[config.mk]
export PLATFORM = ihp-sg13g2
export DESIGN_NAME = uart_tx_cfg
export DESIGN_NICKNAME = d
export VERILOG_FILES = /design/src/rtl/uart_tx_cfg_pkg.sv /design/src/rtl/Comparator_N_bits.sv /design/src/rtl/uart_tx_cfg_mux.sv /design/src/rtl/uart_tx_cfg.sv
export SDC_FILE = /design/constraint.sdc
export NUM_CORES = 1
export LEC_CHECK = 0
export BUFFER_PORTS_ARGS = -buffer_cell sg13g2_buf_2
export CAP_MARGIN = 25
export CORE_ASPECT_RATIO = 0.7
export CORE_UTILIZATION = 40
export DETAILED_ROUTE_END_ITERATION = 12
export GPL_TIMING_DRIVEN = 0
export PLACE_DENSITY = 0.57
export SETUP_SLACK_MARGIN = 0.05
export SYNTH_ARGS = -nofsm -noshare
export SYNTH_HDL_FRONTEND = slang
export SYNTH_SLANG_ARGS = --single-unit
[constraint.sdc]
create_clock -name i_Clock -period 1.8 [get_ports i_Clock]
set_input_delay 0.27 -clock i_Clock [delete_from_list [all_inputs] [get_ports i_Clock]]
set_output_delay 0.27 -clock i_Clock [all_outputs]
set_load 0.05 [all_outputs]
[src/rtl/uart_tx_cfg_pkg.sv]
// uart_tx_cfg_pkg: shared types for the configurable UART transmitter.
// Holds the FSM state encoding, parity modes and a width-aware parity helper.
package uart_tx_cfg_pkg;

   typedef enum logic [2:0] {
      s_IDLE          = 3'd0,
      s_TX_START_BIT  = 3'd1,
      s_TX_DATA_BITS  = 3'd2,
      s_TX_PARITY_BIT = 3'd3,
      s_TX_STOP_BIT   = 3'd4,
      s_CLEANUP       = 3'd5
   } state_t;

   typedef enum logic [1:0] {
      PAR_NONE = 2'd0,
      PAR_EVEN = 2'd1,
      PAR_ODD  = 2'd2
   } parity_e;

   // Parity over the low 'width' bits of w; odd inverts the even result.
   function automatic logic calc_parity(
      input logic [8:0] w,
      input int         width,
      input logic       odd
   );
      logic p;
      p = 1'b0;
      for (int i = 0; i < 9; i++)
         if (i < width) p = p ^ w[i];
      return p ^ odd;
   endfunction

endpackage

[src/rtl/Comparator_N_bits.sv]
// Comparator_N_bits: N-bit equality comparator.
// Ports: a, b (operands), eq (high when a == b).
module Comparator_N_bits #(
   parameter int N = 3
) (
   input  logic [N-1:0] a,
   input  logic [N-1:0] b,
   output logic         eq
);

   assign eq = (a == b);

endmodule

[src/rtl/uart_tx_cfg_mux.sv]
// uart_tx_cfg_mux: selects the serial line level for a given FSM state.
// Ports: state, word (latched data), idx (bit index), par (parity bit),
// line (level to register onto the pad).
module uart_tx_cfg_mux
   import uart_tx_cfg_pkg::*;
#(
   parameter int DATA_BITS = 8
) (
   input  state_t               state,
   input  logic [DATA_BITS-1:0] word,
   input  logic [3:0]           idx,
   input  logic                 par,
   output logic                 line
);

   localparam logic [2:0] ST_START = s_TX_START_BIT;
   localparam logic [2:0] ST_DATA  = s_TX_DATA_BITS;
   localparam logic [2:0] ST_PAR   = s_TX_PARITY_BIT;

   logic is_start;
   logic is_data;
   logic is_par;
   logic data_bit;

   Comparator_N_bits #(.N(3)) u_cmp_start (
      .a  (state),
      .b  (ST_START),
      .eq (is_start)
   );

   Comparator_N_bits #(.N(3)) u_cmp_data (
      .a  (state),
      .b  (ST_DATA),
      .eq (is_data)
   );

   Comparator_N_bits #(.N(3)) u_cmp_par (
      .a  (state),
      .b  (ST_PAR),
      .eq (is_par)
   );

   // Only indices below DATA_BITS can ever select a latch bit.
   always_comb begin
      data_bit = 1'b1;
      for (int i = 0; i < DATA_BITS; i++)
         if (idx == 4'(i)) data_bit = word[i];
   end

   always_comb begin
      line = 1'b1;
      if (is_start)     line = 1'b0;
      else if (is_data) line = data_bit;
      else if (is_par)  line = par;
   end

endmodule

[src/rtl/uart_tx_cfg.sv]
// uart_tx_cfg: configurable UART transmitter (start, DATA_BITS LSB-first,
// optional parity, 1-2 stop bits). Ports: i_Clock, i_Reset (async high),
// i_Tx_DV/i_Tx_Byte (request), o_Tx_Active, o_Tx_Serial, o_Tx_Done.
module uart_tx_cfg
   import uart_tx_cfg_pkg::*;
#(
   parameter int CLKS_PER_BIT = 87,
   parameter int DATA_BITS    = 8,
   parameter int PARITY       = 0,
   parameter int STOP_BITS    = 1
) (
   input  logic                 i_Clock,
   input  logic                 i_Reset,
   input  logic                 i_Tx_DV,
   input  logic [DATA_BITS-1:0] i_Tx_Byte,
   output logic                 o_Tx_Active,
   output logic                 o_Tx_Serial,
   output logic                 o_Tx_Done
);

   if (CLKS_PER_BIT < 2) begin : g_bad_cpb
      $error("CLKS_PER_BIT must be >= 2");
   end
   if (DATA_BITS < 5 || DATA_BITS > 9) begin : g_bad_db
      $error("DATA_BITS must be 5..9");
   end
   if (PARITY < 0 || PARITY > 2) begin : g_bad_par
      $error("PARITY must be 0, 1 or 2");
   end
   if (STOP_BITS < 1 || STOP_BITS > 2) begin : g_bad_stop
      $error("STOP_BITS must be 1 or 2");
   end

   localparam int            CW    = $clog2(CLKS_PER_BIT);
   localparam logic [CW-1:0] LAST  = CW'(CLKS_PER_BIT - 1);
   localparam logic [3:0]    D_END = 4'(DATA_BITS - 1);
   localparam logic [3:0]    S_END = 4'(STOP_BITS - 1);
   localparam logic          ODD   = (PARITY == int'(PAR_ODD));

   state_t               state, nstate;
   logic [CW-1:0]        cnt, ncnt;
   logic [3:0]           idx, nidx;
   logic [DATA_BITS-1:0] word, nword;
   logic                 par, npar;
   logic                 tick;
   logic                 line;

   assign tick = (cnt == LAST);

   always_comb begin
      nstate = state;
      ncnt   = cnt;
      nidx   = idx;
      nword  = word;
      npar   = par;
      unique case (state)
         s_IDLE: begin
            ncnt = '0;
            nidx = '0;
            if (i_Tx_DV) begin
               nword  = i_Tx_Byte;
               npar   = calc_parity(9'(i_Tx_Byte), DATA_BITS, ODD);
               nstate = s_TX_START_BIT;
            end
         end
         s_TX_START_BIT: begin
            ncnt = cnt + CW'(1);
            if (tick) begin
               ncnt   = '0;
               nstate = s_TX_DATA_BITS;
            end
         end
         s_TX_DATA_BITS: begin
            ncnt = cnt + CW'(1);
            if (tick) begin
               ncnt = '0;
               nidx = idx + 4'd1;
               if (idx == D_END) begin
                  nidx   = '0;
                  nstate = (PARITY != 0) ? s_TX_PARITY_BIT
                                         : s_TX_STOP_BIT;
               end
            end
         end
         s_TX_PARITY_BIT: begin
            ncnt = cnt + CW'(1);
            if (tick) begin
               ncnt   = '0;
               nstate = s_TX_STOP_BIT;
            end
         end
         // idx doubles as the stop-bit counter.
         s_TX_STOP_BIT: begin
            ncnt = cnt + CW'(1);
            if (tick) begin
               ncnt = '0;
               nidx = idx + 4'd1;
               if (idx == S_END) begin
                  nidx   = '0;
                  nstate = s_CLEANUP;
               end
            end
         end
         s_CLEANUP: nstate = s_IDLE;
         default:   nstate = s_IDLE;
      endcase
   end

   // Line level is chosen from the state being entered so the flop
   // presents it in the same cycle the state takes effect.
   uart_tx_cfg_mux #(.DATA_BITS(DATA_BITS)) u_mux (
      .state (nstate),
      .word  (nword),
      .idx   (nidx),
      .par   (npar),
      .line  (line)
   );

   always_ff @(posedge i_Clock or posedge i_Reset) begin
      if (i_Reset) begin
         state       <= s_IDLE;
         cnt         <= '0;
         idx         <= '0;
         word        <= '0;
         par         <= 1'b0;
         o_Tx_Serial <= 1'b1;
         o_Tx_Active <= 1'b0;
         o_Tx_Done   <= 1'b0;
      end else begin
         state       <= nstate;
         cnt         <= ncnt;
         idx         <= nidx;
         word        <= nword;
         par         <= npar;
         o_Tx_Serial <= line;
         o_Tx_Active <= (nstate != s_IDLE) && (nstate != s_CLEANUP);
         o_Tx_Done   <= (nstate == s_CLEANUP);
      end
   end

endmodule
# Word level (Yosys, flattened, before mapping)
# Index checks and enable logic that the tools add are counted.
[totals]
regBits = 26
in_bits = 11
output_inout_bits = 3
word_cells = 72
[classes]
add_sub_neg = 2
n_eq_ne = 18
n_mux = 30
bitwise = 7
n_reduce_logical = 7
[ops]
columns = ["cell", "count"]
rows = [
  ["3-bit two-way mux", 7],
  ["4-bit by 3-bit equality test with 1-bit output, second input constant", 5],
  ["4-bit two-way mux", 4],
  ["8-bit two-way mux", 2],
  ["3-bit one-hot mux with 5 select lines", 1],
  ["7-bit one-hot mux with 2 select lines", 1],
  ["1-bit two-way mux", 13],
  ["3-bit by 2-bit equality test with 1-bit output, second input constant", 4],
  ["4-bit one-hot mux with 3 select lines", 1],
  ["4-bit by 2-bit equality test with 1-bit output, second input constant", 2],
  ["4-bit logical NOT", 2],
  ["7-bit by 1-bit adder with 7-bit output, second input constant", 1],
  ["7-bit equality test, second input constant", 1],
  ["7-bit two-way mux", 1],
  ["1-bit bitwise XOR", 7],
  ["3-bit by 1-bit equality test with 1-bit output, second input constant", 2],
  ["3-bit equality test, second input constant", 2],
  ["4-bit by 1-bit adder with 4-bit output, second input constant", 1],
  ["4-bit by 1-bit equality test with 1-bit output, second input constant", 1],
  ["4-bit OR reduction", 1],
  ["3-bit logical NOT", 1],
  ["3-bit != test, second input constant", 1],
  ["3-bit nonzero test", 1],
  ["2-bit nonzero test", 1],
  ["1-bit logical AND", 1],
]

# Logic depth before layout (Yosys ltp)
# Gate-level depths: netlist (run 1).
[logic_depth]
depth_word = 15
mapped_depth = 8
mapped_depth_nobuf = 7

# Cells and area by module
# From an unflattened synthesis (run 1), not the netlist that was laid out.
[unflattened]
cells_unflattened = 165
hier_area_um2 = 2826.7
[modules_own_cells]
columns = ["mod", "n_inst", "cells_each", "area_per_inst_um2", "seq_area_each_um2"]
rows = [
  ["uart_tx_cfg", 1, 141, 2476.5, 1273.7],
  ["Comparator_N_bits", 3, 4, 59.9, 0.0],
  ["uart_tx_cfg_mux", 1, 12, 170.6, 0.0],
]

# Worst setup path after synthesis (run 1)
# No wires, ideal clock.
[synth_path]
path_kind = "reg-to-reg"
start = "register cnt[0]"
end = "register o_Tx_Serial"
setup_time_ps = 122
arrival_ps = 1202
required_ps = 1678
path_slack_ps = 476
path_stages_with_launch = 9
path_buffers = 1
synth_period_minus_slack_ps = 1324
path_cell_list = "dfrbpq_1 > nand2b_2 > or4_1 > buf_4 > or2_1 > o21ai_1 > a21oi_2 > mux4_1 > o21ai_1"
[synth_between]
elab_chain_cells = 14
elab_cells_between_ends = 31
classes_between = "eq/ne (11); mux (19); reduce/logical (1)"
[synth_rtl]
columns = ["element", "line_no", "rtl"]
rows = [
  ["start: declaration", "uart_tx_cfg.sv:41", "logic [CW-1:0] cnt, ncnt;"],
  ["start signal: assignment", "uart_tx_cfg.sv:131", "cnt <= ncnt;"],
  ["7-bit equality test *", "uart_tx_cfg.sv:48", "assign tick = (cnt == LAST);"],
  ["4-bit two-way mux (on tied branches)", "uart_tx_cfg.sv:95, uart_tx_cfg.sv:75", ""],
  ["4-bit one-hot mux with 3 select lines *", "uart_tx_cfg.sv:56", "unique case (state)"],
  ["named net nidx[2]", "uart_tx_cfg.sv:42", "logic [3:0] idx, nidx;"],
  ["4-bit logical NOT", "uart_tx_cfg_mux.sv:47", "if (idx == 4'(i)) data_bit = word[i];"],
  ["1-bit two-way mux (7 in a row)", "uart_tx_cfg_mux.sv:47", ""],
  ["1-bit two-way mux *", "uart_tx_cfg_mux.sv:47", ""],
  ["1-bit two-way mux *", "uart_tx_cfg_mux.sv:53", "else if (is_data) line = data_bit;"],
  ["1-bit two-way mux *", "uart_tx_cfg_mux.sv:52", "if (is_start) line = 1'b0;"],
  ["end signal: assignment", "uart_tx_cfg.sv:135", "o_Tx_Serial <= line;"],
  ["end: declaration", "uart_tx_cfg.sv:17", "output logic o_Tx_Serial,"],
]
# The timed path passes the listed nets; every way through them passes the cells marked *.
# A chain may end at the register's enable or synchronous reset.

# Final worst setup path (run 1)
[layout_path]
start = "register state[0]"
end = "register o_Tx_Serial"
[layout_between]
elab_chain_cells = 13
elab_cells_between_ends = 38
classes_between = "eq/ne (14); mux (22); reduce/logical (2)"
[layout_rtl]
columns = ["element", "line_no", "rtl"]
rows = [
  ["start: declaration", "uart_tx_cfg.sv:40", "state_t state, nstate;"],
  ["start signal: assignment", "uart_tx_cfg.sv:121", "state <= s_IDLE;"],
  ["start signal: assignment", "uart_tx_cfg.sv:130", "state <= nstate;"],
  ["3-bit equality test (tied with other cells)", "uart_tx_cfg.sv:56", ""],
  ["4-bit one-hot mux with 3 select lines *", "uart_tx_cfg.sv:56", ""],
  ["named net nidx[1]", "uart_tx_cfg.sv:42", ""],
  ["4-bit logical NOT", "uart_tx_cfg_mux.sv:47", ""],
  ["1-bit two-way mux (7 in a row)", "uart_tx_cfg_mux.sv:47", ""],
  ["1-bit two-way mux *", "uart_tx_cfg_mux.sv:47", ""],
  ["1-bit two-way mux *", "uart_tx_cfg_mux.sv:53", ""],
  ["1-bit two-way mux *", "uart_tx_cfg_mux.sv:52", ""],
]
# Marked as above.

==> results.cfg, run 1 <==
[timing]
setup_tns_ns = 0
fmax_mhz = 624
finClkSkew_ns = 0.00513
fin_crit_sh_pct = 89.0
max_slew_margin_pct = 88.4
finalHoldViolCount = 0
fin_ws_ns = 0.198
setup_viol_count_final = 0
fin_crit_ns = 1.60
slew_violations = 0
grt_setup_unrepaired = false
tightest_slew_ns = 0.291
drv_fanout = 0

[die]
coreArea_mm2 = 0.00632
die-width_um = 134
n_tap_cell = 0
ioPinCount = 14
die-area_mm2 = 0.0139
rows = 17
start_util_pct = 43.2
die_h_um = 104

[layout]
finalInstanceArea_mm2 = 0.00306
nFillCells = 381
final_cell_mix = dfrbpq_1 (26), buf_2 (19), nand2_1 (15)
layout-drive-gt1-share_pct = 17.0
nNetsFinal = 205
areaGrowthSynthToFinish_pct = 11.9
final_common_cell = dfrbpq_1
n_antenna_cell = 0

[grt]
track_usage_pct = 5.39
grt_pass1_vias = 1296
grt_pass1_wl_um = 8270
antenna_found_initial = 0
grt_overflow = 0
grt_max_degree = 9

[cts]
clk_latency_ns = 0.20
root_buffer = buf_4
clockBufferDepth = 2
clk_pin_slew_ns = 0.05
cts.sinks = 26
h-tree-depth = 2
cts_inserted_buffers = 5
cts_tree = built

[routing]
drc_errors = 0
wl_um = 5110
via_per_inst = 6.69
drt_iter0_drc = 153
drtPass1Iterations = 4
wire_per_inst_um = 26.3
route.vias.total = 1298
ant_nets = 0

[pwr]
power.internal_uw = 881
p_seq_share_pct = 74.0
powerDensity_mw_per_mm2 = 336
netSwitchingFraction_pct = 14.1
p_leak_uw = 0.217
clkPwrFrac_pct = 22.7
power_frac_comb_pct = 3.3
ir_worst_vdd_mv = 4.42
p_switching_uw = 145

[placed_design]
place_ws_ns = 0.108
place_area_mm2 = 0.00292
portBuffers = 13
dpl.hpwl_um = 3960
place_congestion = 0.436

[worst_setup_path]
crit_start = state[0]
cp-start-kind = flop
crit_path_end_kind = flop
worstReg2RegEnd = o_Tx_Serial
r2r_start = state[0]
rrSetupSlack_ns = 0.20
r2r_cells = 10
cp.arrival_ns = 1.67
critPathRequiredTime_ns = 1.87
critical_path_class = flop to flop
cp_max_fo = 8

[yosys]
ys_ff_latch = 26
avgSynthCellArea_um2 = 17.0
synth_nets = 172
netlist_area_mm2 = 0.00273
synth.distinct_cells = 31
yosys_warnings = 1
seq_area_frac_synth_pct = 46.6
netlist_instances = 161

[hold_path]
whs_endpoint = word[5]
whs_path_depth = 2
min-delay-start = i_Tx_Byte[5]
hold_class = input pin to flop

[status]
status = completed

[flow_run]
maxCapViolCount = 0
-- layout make-up --
class	count	area (um^2)	share of cell area (%)
multi-input cells	118	1350	44.1
plain buffers	7	67.1	2.20
flip-flops and latches	26	1270	41.7
clock inverters	2	10.9	0.356
inverters	10	54.4	1.78
repair buffers	26	230	7.54
clock buffers	5	72.6	2.38
-- worst max-delay path, stage by stage, from the launching register on --
cell	delay, ns
dfrbpq_1	0.22
buf_2	0.10
buf_2	0.13
nor2_2	0.08
buf_1	0.16
and3_1	0.13
nor3_2	0.11
buf_8	0.11
mux2_1	0.15
mux4_1	0.19
o21ai_1	0.09
-- what timing repair did --
item	CTS	global route
endpoints found under the hold margin	0	0
gates resized for setup	0	2
hold buffers	0	0
setup endpoints to repair	0	1
setup buffers	0	3
-- stage by stage --
stage	power (uW)	hold slack [ns]	std cells	utilization, %
floorplan	789	0.270	161	-
global placement	802	0.311	174	45.1
detailed placement	805	0.314	184	46.2
CTS	1030	0.285	191	47.5
global route	1060	0.280	194	48.3
finish	1030	0.289	194	48.3
-- Yosys cell counts, drive strengths merged --
cell / n / share of area [%]
dfrbpq: 26 / 47
nand2: 15 / 4.0
o21ai: 13 / 4.3
mux2: 12 / 8.0
a21oi: 11 / 3.9
nor2: 11 / 3.1
inv: 10 / 2.0
nor3: 10 / 3.9
xnor2: 8 / 4.3
buf: 7 / 2.5
nor4: 7 / 3.2
a21o: 4 / 1.9
nand4: 4 / 1.6
a22oi: 3 / 1.2
nand3: 3 / 1.0
xor2: 3 / 1.6
a221oi: 2 / 1.1
and3: 2 / 0.93
and4: 2 / 1.1
nor2b: 2 / 0.66
or2: 2 / 0.66
and2: 1 / 0.33
mux4: 1 / 1.4
nand2b: 1 / 0.53
or4: 1 / 0.53
-- per-layer routing --
| metal | up-vias | routed length, um | GRT usage (%) |
|---|---|---|---|
| Metal1 | 663 | - | - |
| Metal2 | 597 | 2440 | 12.1 |
| Metal3 | 34 | 2570 | 9.72 |
| Metal4 | 4 | 76 | 0 |
| Metal5 | - | 27 | 0 |
-- cells by family (layout without fill, tap and decap cells) --
kind of cell / Yosys count / after routing / synth area share, %
buffers and inverters: 17 / 50 / 4.45
AOI/OAI and AO/OA: 33 / 33 / 12.3
DFF: 26 / 26 / 46.6
xor gates and xnor gates: 11 / 11 / 5.85
and+or+nand+nor: 61 / 61 / 21.4
muxes: 13 / 13 / 9.37
-- worst max-delay path by stage --
stage / cells after the start / slack [ns] / to
6_report: 10 / 0.20 / o_Tx_Serial
5_1_grt: 9 / 0.07 / o_Tx_Serial
4_1_cts: 9 / 0.07 / o_Tx_Serial
3_5_place_dp: 9 / 0.11 / o_Tx_Serial
3_3_place_gp: 8 / 0.28 / o_Tx_Serial
2_1_floorplan: 8 / 0.48 / o_Tx_Serial
-- power by group through the flow --
stage               Combinational [uW]  Clock [uW]  Sequential [uW]
floorplan                         18.5           0              770
global placement                  32.0           0              770
detailed placement                35.1           0              770
CTS                               35.1         238              759
global route                      38.3         263              758
finish                            34.1         233              759
-- flip-flops by register name, summed over array words and instances (netlist names) --
signal,count
idx,4
word,8
o_Tx_Active,1
state,3
o_Tx_Serial,1
par,1
cnt,7
o_Tx_Done,1
Power figures use the tool's default switching activity.
==> inputs of run 2 (changes only) <==
--- a/config.mk
+++ b/config.mk
@@ -7,7 +7,6 @@
 export LEC_CHECK = 0
 export BUFFER_PORTS_ARGS = -buffer_cell sg13g2_buf_2
 export CAP_MARGIN = 25
-export CORE_ASPECT_RATIO = 0.7
 export CORE_UTILIZATION = 40
 export DETAILED_ROUTE_END_ITERATION = 12
 export GPL_TIMING_DRIVEN = 0
==> run 2 against run 1 <==
Global-route usage shrank 0.17 points. Design area shrank 1.3%. Maximum frequency grew 2.4%. Clock-buffer cell count is the same. Routed wire length shrank 4.0%.
==> results.cfg, run 2 (same netlist as run 1, synthesis figures left out) <==
[status]
status = completed

[routing]
drt_iter0_drc = 105
drc_errors = 0
route.vias.total = 1269
wire_per_inst_um = 25.7
wl_um = 4910
drtPass1Iterations = 4
via_per_inst = 6.64
ant_nets = 0

[grt]
grt_max_degree = 9
grt_overflow = 0
track_usage_pct = 5.22
grt_pass1_vias = 1337
antenna_found_initial = 0
grt_pass1_wl_um = 8100

[timing]
finalHoldViolCount = 0
fin_crit_ns = 1.56
max_slew_margin_pct = 88.7
grt_setup_unrepaired = false
drv_fanout = 0
hold_ws_ns = 0.290
slew_violations = 0
tightest_slew_ns = 0.282
fmax_mhz = 639
fin_crit_sh_pct = 86.9
setup_viol_count_final = 0
setup_tns_ns = 0
finClkSkew_ns = 0.00232

[die]
n_tap_cell = 0
die-area_mm2 = 0.0138
start_util_pct = 41.9
die-width_um = 118
die_h_um = 118
rows = 21
coreArea_mm2 = 0.00652
ioPinCount = 14

[cts]
cts_setup_buffers = 0
cts.sinks = 26
clk_pin_slew_ns = 0.05
ctsResizeCount = 0
clockBufferDepth = 2
holdBufCountCts = 0
root_buffer = buf_4
cts_inserted_buffers = 5
h-tree-depth = 2
clk_latency_ns = 0.19
cts_tree = built

[layout]
n_antenna_cell = 0
nFillCells = 409
nNetsFinal = 202
fin_util_pct = 46.3
reg_top3 = word x8, cnt x7, idx x4
final_cells = 191
layout-drive-gt1-share_pct = 16.2
regMostFlops = word
final_common_cell = dfrbpq_1
finalInstanceArea_mm2 = 0.00302
final_cell_mix = dfrbpq_1 (26), buf_2 (18), nand2_1 (15)
areaGrowthSynthToFinish_pct = 10.4
largest_reg_flops = 8

[worst_setup_path]
critPathSlowestCell = mux2_1
path_common_cell = o21ai_1
cp-start-kind = flop
cp.arrival_ns = 1.63
slowest_delay_ns = 0.22
critPathRequiredTime_ns = 1.87
crit_buf_inv = 2
crit_path_end_kind = flop
path_cells = buf_2, buf_1, a221oi_1, o21ai_1, nor3_2, mux2_1, mux4_1, o21ai_1
cp_max_fo = 8
critical-path-top-delay-family = multiplexers
critical_path_class = flop to flop

[pwr]
clkPwrFrac_pct = 22.5
p_seq_share_pct = 74.2
netSwitchingFraction_pct = 13.9
powerDensity_mw_per_mm2 = 339
power_frac_comb_pct = 3.3
power.internal_uw = 881
ir_worst_vdd_mv = 2.19
p_leak_uw = 0.228
p_switching_uw = 142

[hold_path]
hold_class = input pin to flop

[placed_design]
numPlacedInstances = 184
place_area_mm2 = 0.00292
dpl.hpwl_um = 3690
portBuffers = 13
place_congestion = 0.467

[flow_run]
maxCapViolCount = 0
==> run 2: power by group through the flow <==
stage	Combinational [uW]	Sequential (uW)	Clock (uW)
finish	33.8	760	230
global route	38.0	758	256
CTS	34.7	759	235
detailed placement	34.4	770	0
global placement	31.7	770	0
floorplan	18.5	770	0
==> run 2: metal layers <==
layer   track usage, %  part of all wire (%)  wire length (um)
Metal5               0                     0                 0
Metal4           0.310                   5.8               286
Metal3            8.08                    44              2170
Metal2            13.2                    50              2450
==> run 2: through the flow <==
stage / total power, uW / setup WS (ns)
floorplan: 789 / 0.476
global placement: 802 / 0.268
detailed placement: 804 / 0.149
CTS: 1030 / 0.131
global route: 1050 / 0.0882
finish: 1020 / 0.236
==> run 2: layout make-up <==
cell class,instances,area (um^2),area share (%)
multi-input combinational,118,1350,44.6
clock buffer,5,72.6,2.41
clock inverter,2,10.9,0.361
sequential,26,1270,42.2
timing repair buffer,23,191,6.32
buffer,7,67.1,2.23
inverter,10,54.4,1.81
==> run 2: path summary, 6_finish.rpt <==
check | startpoint | endpoint | slack [ns] | depth (start not counted)
setup / recovery | state[0] | o_Tx_Serial | 0.24 | 8
hold / removal | i_Tx_Byte[4] | word[4] | 0.29 | 2
setup reg to reg | state[0] | o_Tx_Serial | 0.24 | 8
hold reg to reg | word[4] | word[4] | 0.32 | 1
max in group asynchronous | i_Reset | word[4] | 0.82 | 5
min in group asynchronous | i_Reset | state[2] | 0.44 | 3
==> inputs of run 3 (changes only) <==
==> constraint.sdc (replaced) <==
create_clock -name i_Clock -period 1.6 [get_ports i_Clock]
set_input_delay 0.24 -clock i_Clock [delete_from_list [all_inputs] [get_ports i_Clock]]
set_output_delay 0.24 -clock i_Clock [all_outputs]
set_load 0.05 [all_outputs]
==> run 3 against run 2 <==
Total power rose by 13%. Maximum frequency rose by 5.2%. Register-to-register slack worse by 0.12 ns. Via count rose by 3.2%. Clock skew is 0.00098 ns higher. Sequential power rose by 13%. Global-route usage is essentially flat. Critical path type unchanged. Highest routed layer unchanged.
==> results.cfg, run 3 (same netlist as run 1, synthesis figures left out) <==
[status]
status = completed

[pwr]
powerDensity_mw_per_mm2 = 375
p_leak_uw = 0.225
power_frac_comb_pct = 3.3
netSwitchingFraction_pct = 13.9
clkPwrFrac_pct = 22.5
power.internal_uw = 993
p_switching_uw = 160
ir_worst_vdd_mv = 2.47
p_seq_share_pct = 74.2

[timing]
setup_viol_count_final = 0
max_slew_margin_pct = 88.5
fmax_mhz = 672
finalHoldViolCount = 0
grt_setup_unrepaired = true
tightest_slew_ns = 0.289
finClkSkew_ns = 0.00330
fin_crit_ns = 1.49
slew_violations = 0
fin_crit_sh_pct = 93.0
drv_fanout = 0
fin_ws_ns = 0.113

[cts]
cts_inserted_buffers = 5
root_buffer = buf_4
clk_latency_ns = 0.20
cts.sinks = 26
clk_pin_slew_ns = 0.05
h-tree-depth = 2
cts_tree = built
clockBufferDepth = 2

[layout]
final_cell_mix = dfrbpq_1 (22), buf_2 (20), nand2_1 (15)
reg_top3 = word x8, cnt x7, idx x4
regMostFlops = word
n_antenna_cell = 0
final_cells = 195
multi_input_area_mm2 = 0.00135
nNetsFinal = 206
areaGrowthSynthToFinish_pct = 12.8
register_area_mm2 = 0.00128
nFillCells = 407
layout-drive-gt1-share_pct = 20.0
final_common_cell = dfrbpq_1
largest_reg_flops = 8

[die]
ioPinCount = 14
start_util_pct = 41.9
n_tap_cell = 0
coreArea_mm2 = 0.00652
die-width_um = 118
die-area_mm2 = 0.0138
rows = 21
die_h_um = 118

[routing]
wire_per_inst_um = 25.8
wl_metal3_um = 2200
drtPass1Iterations = 4
route.vias.total = 1309
wl_metal4_um = 328
via_per_inst = 6.71
ant_nets = 0
wl_metal2_um = 2500
drc_errors = 0
drt_iter0_drc = 109
wl_um = 5020

[hold_path]
hold_class = input pin to flop
whs_endpoint = word[4]
whs_path_depth = 2
min-delay-start = i_Tx_Byte[4]

[grt]
grt_max_degree = 9
track_usage_pct = 5.23
antenna_found_initial = 0
grt_overflow = 0
grt_pass1_wl_um = 8140
grt_pass1_vias = 1341

[placed_design]
numPlacedInstances = 184
portBuffers = 13
dpl.hpwl_um = 3690
place_congestion = 0.467
place_ws_ns = -0.0510

[worst_setup_path]
critPathRequiredTime_ns = 1.67
slowest_delay_ns = 0.22
worstReg2RegEnd = o_Tx_Serial
path_cells = nand2b_2, or4_1, buf_4, or2_1, o21ai_1, a21oi_2, mux4_1, o21ai_1
crit_path_end_kind = flop
cp.arrival_ns = 1.55
path_common_cell = o21ai_1
critical_path_class = flop to flop
critPathSlowestCell = dfrbpq_2
r2r_start = cnt[0]
cp_max_fo = 8
rrSetupSlack_ns = 0.11
r2r_cells = 8
cp-start-kind = flop

[flow_run]
maxCapViolCount = 0
-- run 3: cell count changes in the layout (fill, tap and decap cells not counted) --
cell      change
dfrbpq_1      -4
buf_4         +1
dfrbpq_2      +4
buf_8         +1
buf_2         +2
-- run 3: how the worst max path moves through the flow --
stage                     startpoint           to  slack, ns  cells after the start
after floorplan               cnt[0]  o_Tx_Serial       0.28                      8
after global placement      state[2]  o_Tx_Serial       0.07                      8
after detailed placement      cnt[0]  o_Tx_Serial      -0.05                      9
after CTS                     cnt[0]  o_Tx_Serial       0.06                      9
after global routing          cnt[2]  o_Tx_Serial       0.02                      8
final                         cnt[0]  o_Tx_Serial       0.11                      8
-- run 3: cell type report --
| cell class | instances | area share, % |
|---|---|---|
| clock inverter | 2 | 0.354 |
| timing repair buffer | 27 | 8.01 |
| inverter | 10 | 1.77 |
| multi-input combinational | 118 | 43.7 |
| buffer | 7 | 2.18 |
| clock buffer | 5 | 2.36 |
| sequential | 26 | 41.6 |
-- run 3: critical path, delay by kind of cell (launching register included) --
kind	cells	cell delay, ns
AND/OR/NAND/NOR	3	0.47
buffers and inverters	1	0.10
flip-flops	1	0.22
multiplexers	1	0.19
AO/OA/AOI/OAI	3	0.36
-- run 3: stage by stage --
stage | power, uW | area [um^2] | hold WS (ns) | util, % | setup TNS [ns]
2_1_floorplan | 887 | 2730 | 0.270 | - | 0
3_3_place_gp | 902 | 2850 | 0.313 | 43.7 | 0
3_5_place_dp | 905 | 2920 | 0.312 | 44.8 | -0.0510
4_1_cts | 1160 | 3040 | 0.253 | 46.6 | 0
5_1_grt | 1190 | 3080 | 0.255 | 47.3 | 0
6_report | 1150 | 3080 | 0.261 | 47.3 | 0
-- run 3: routing by layer --
layer   vias up  part of all wire, %  global-route usage [%]
Metal5        -                    0                       0
Metal4        0                  6.5                   0.310
Metal3       62                   44                    8.08
Metal2      583                   50                    13.2
Metal1      664                    -                       -
-- run 3: power groups by stage --
| stage | Clock [uW] | Combinational, uW | Sequential [uW] |
|---|---|---|---|
| 4_1_cts | 265 | 39.0 | 854 |
| 3_3_place_gp | 0 | 35.6 | 867 |
| 2_1_floorplan | 0 | 20.8 | 866 |
| 6_report | 259 | 38.1 | 856 |
| 5_1_grt | 288 | 42.8 | 855 |
| 3_5_place_dp | 0 | 38.7 | 866 |
-- run 3: repair_timing --
| action | 4_1_cts | 5_1_grt |
|---|---|---|
| endpoints found under the setup margin | 1 | 1 |
| setup buffers | 1 | 3 |
| hold buffers | 0 | 0 |
| resized for setup | 1 | 8 |
| pin swaps | 1 | 8 |
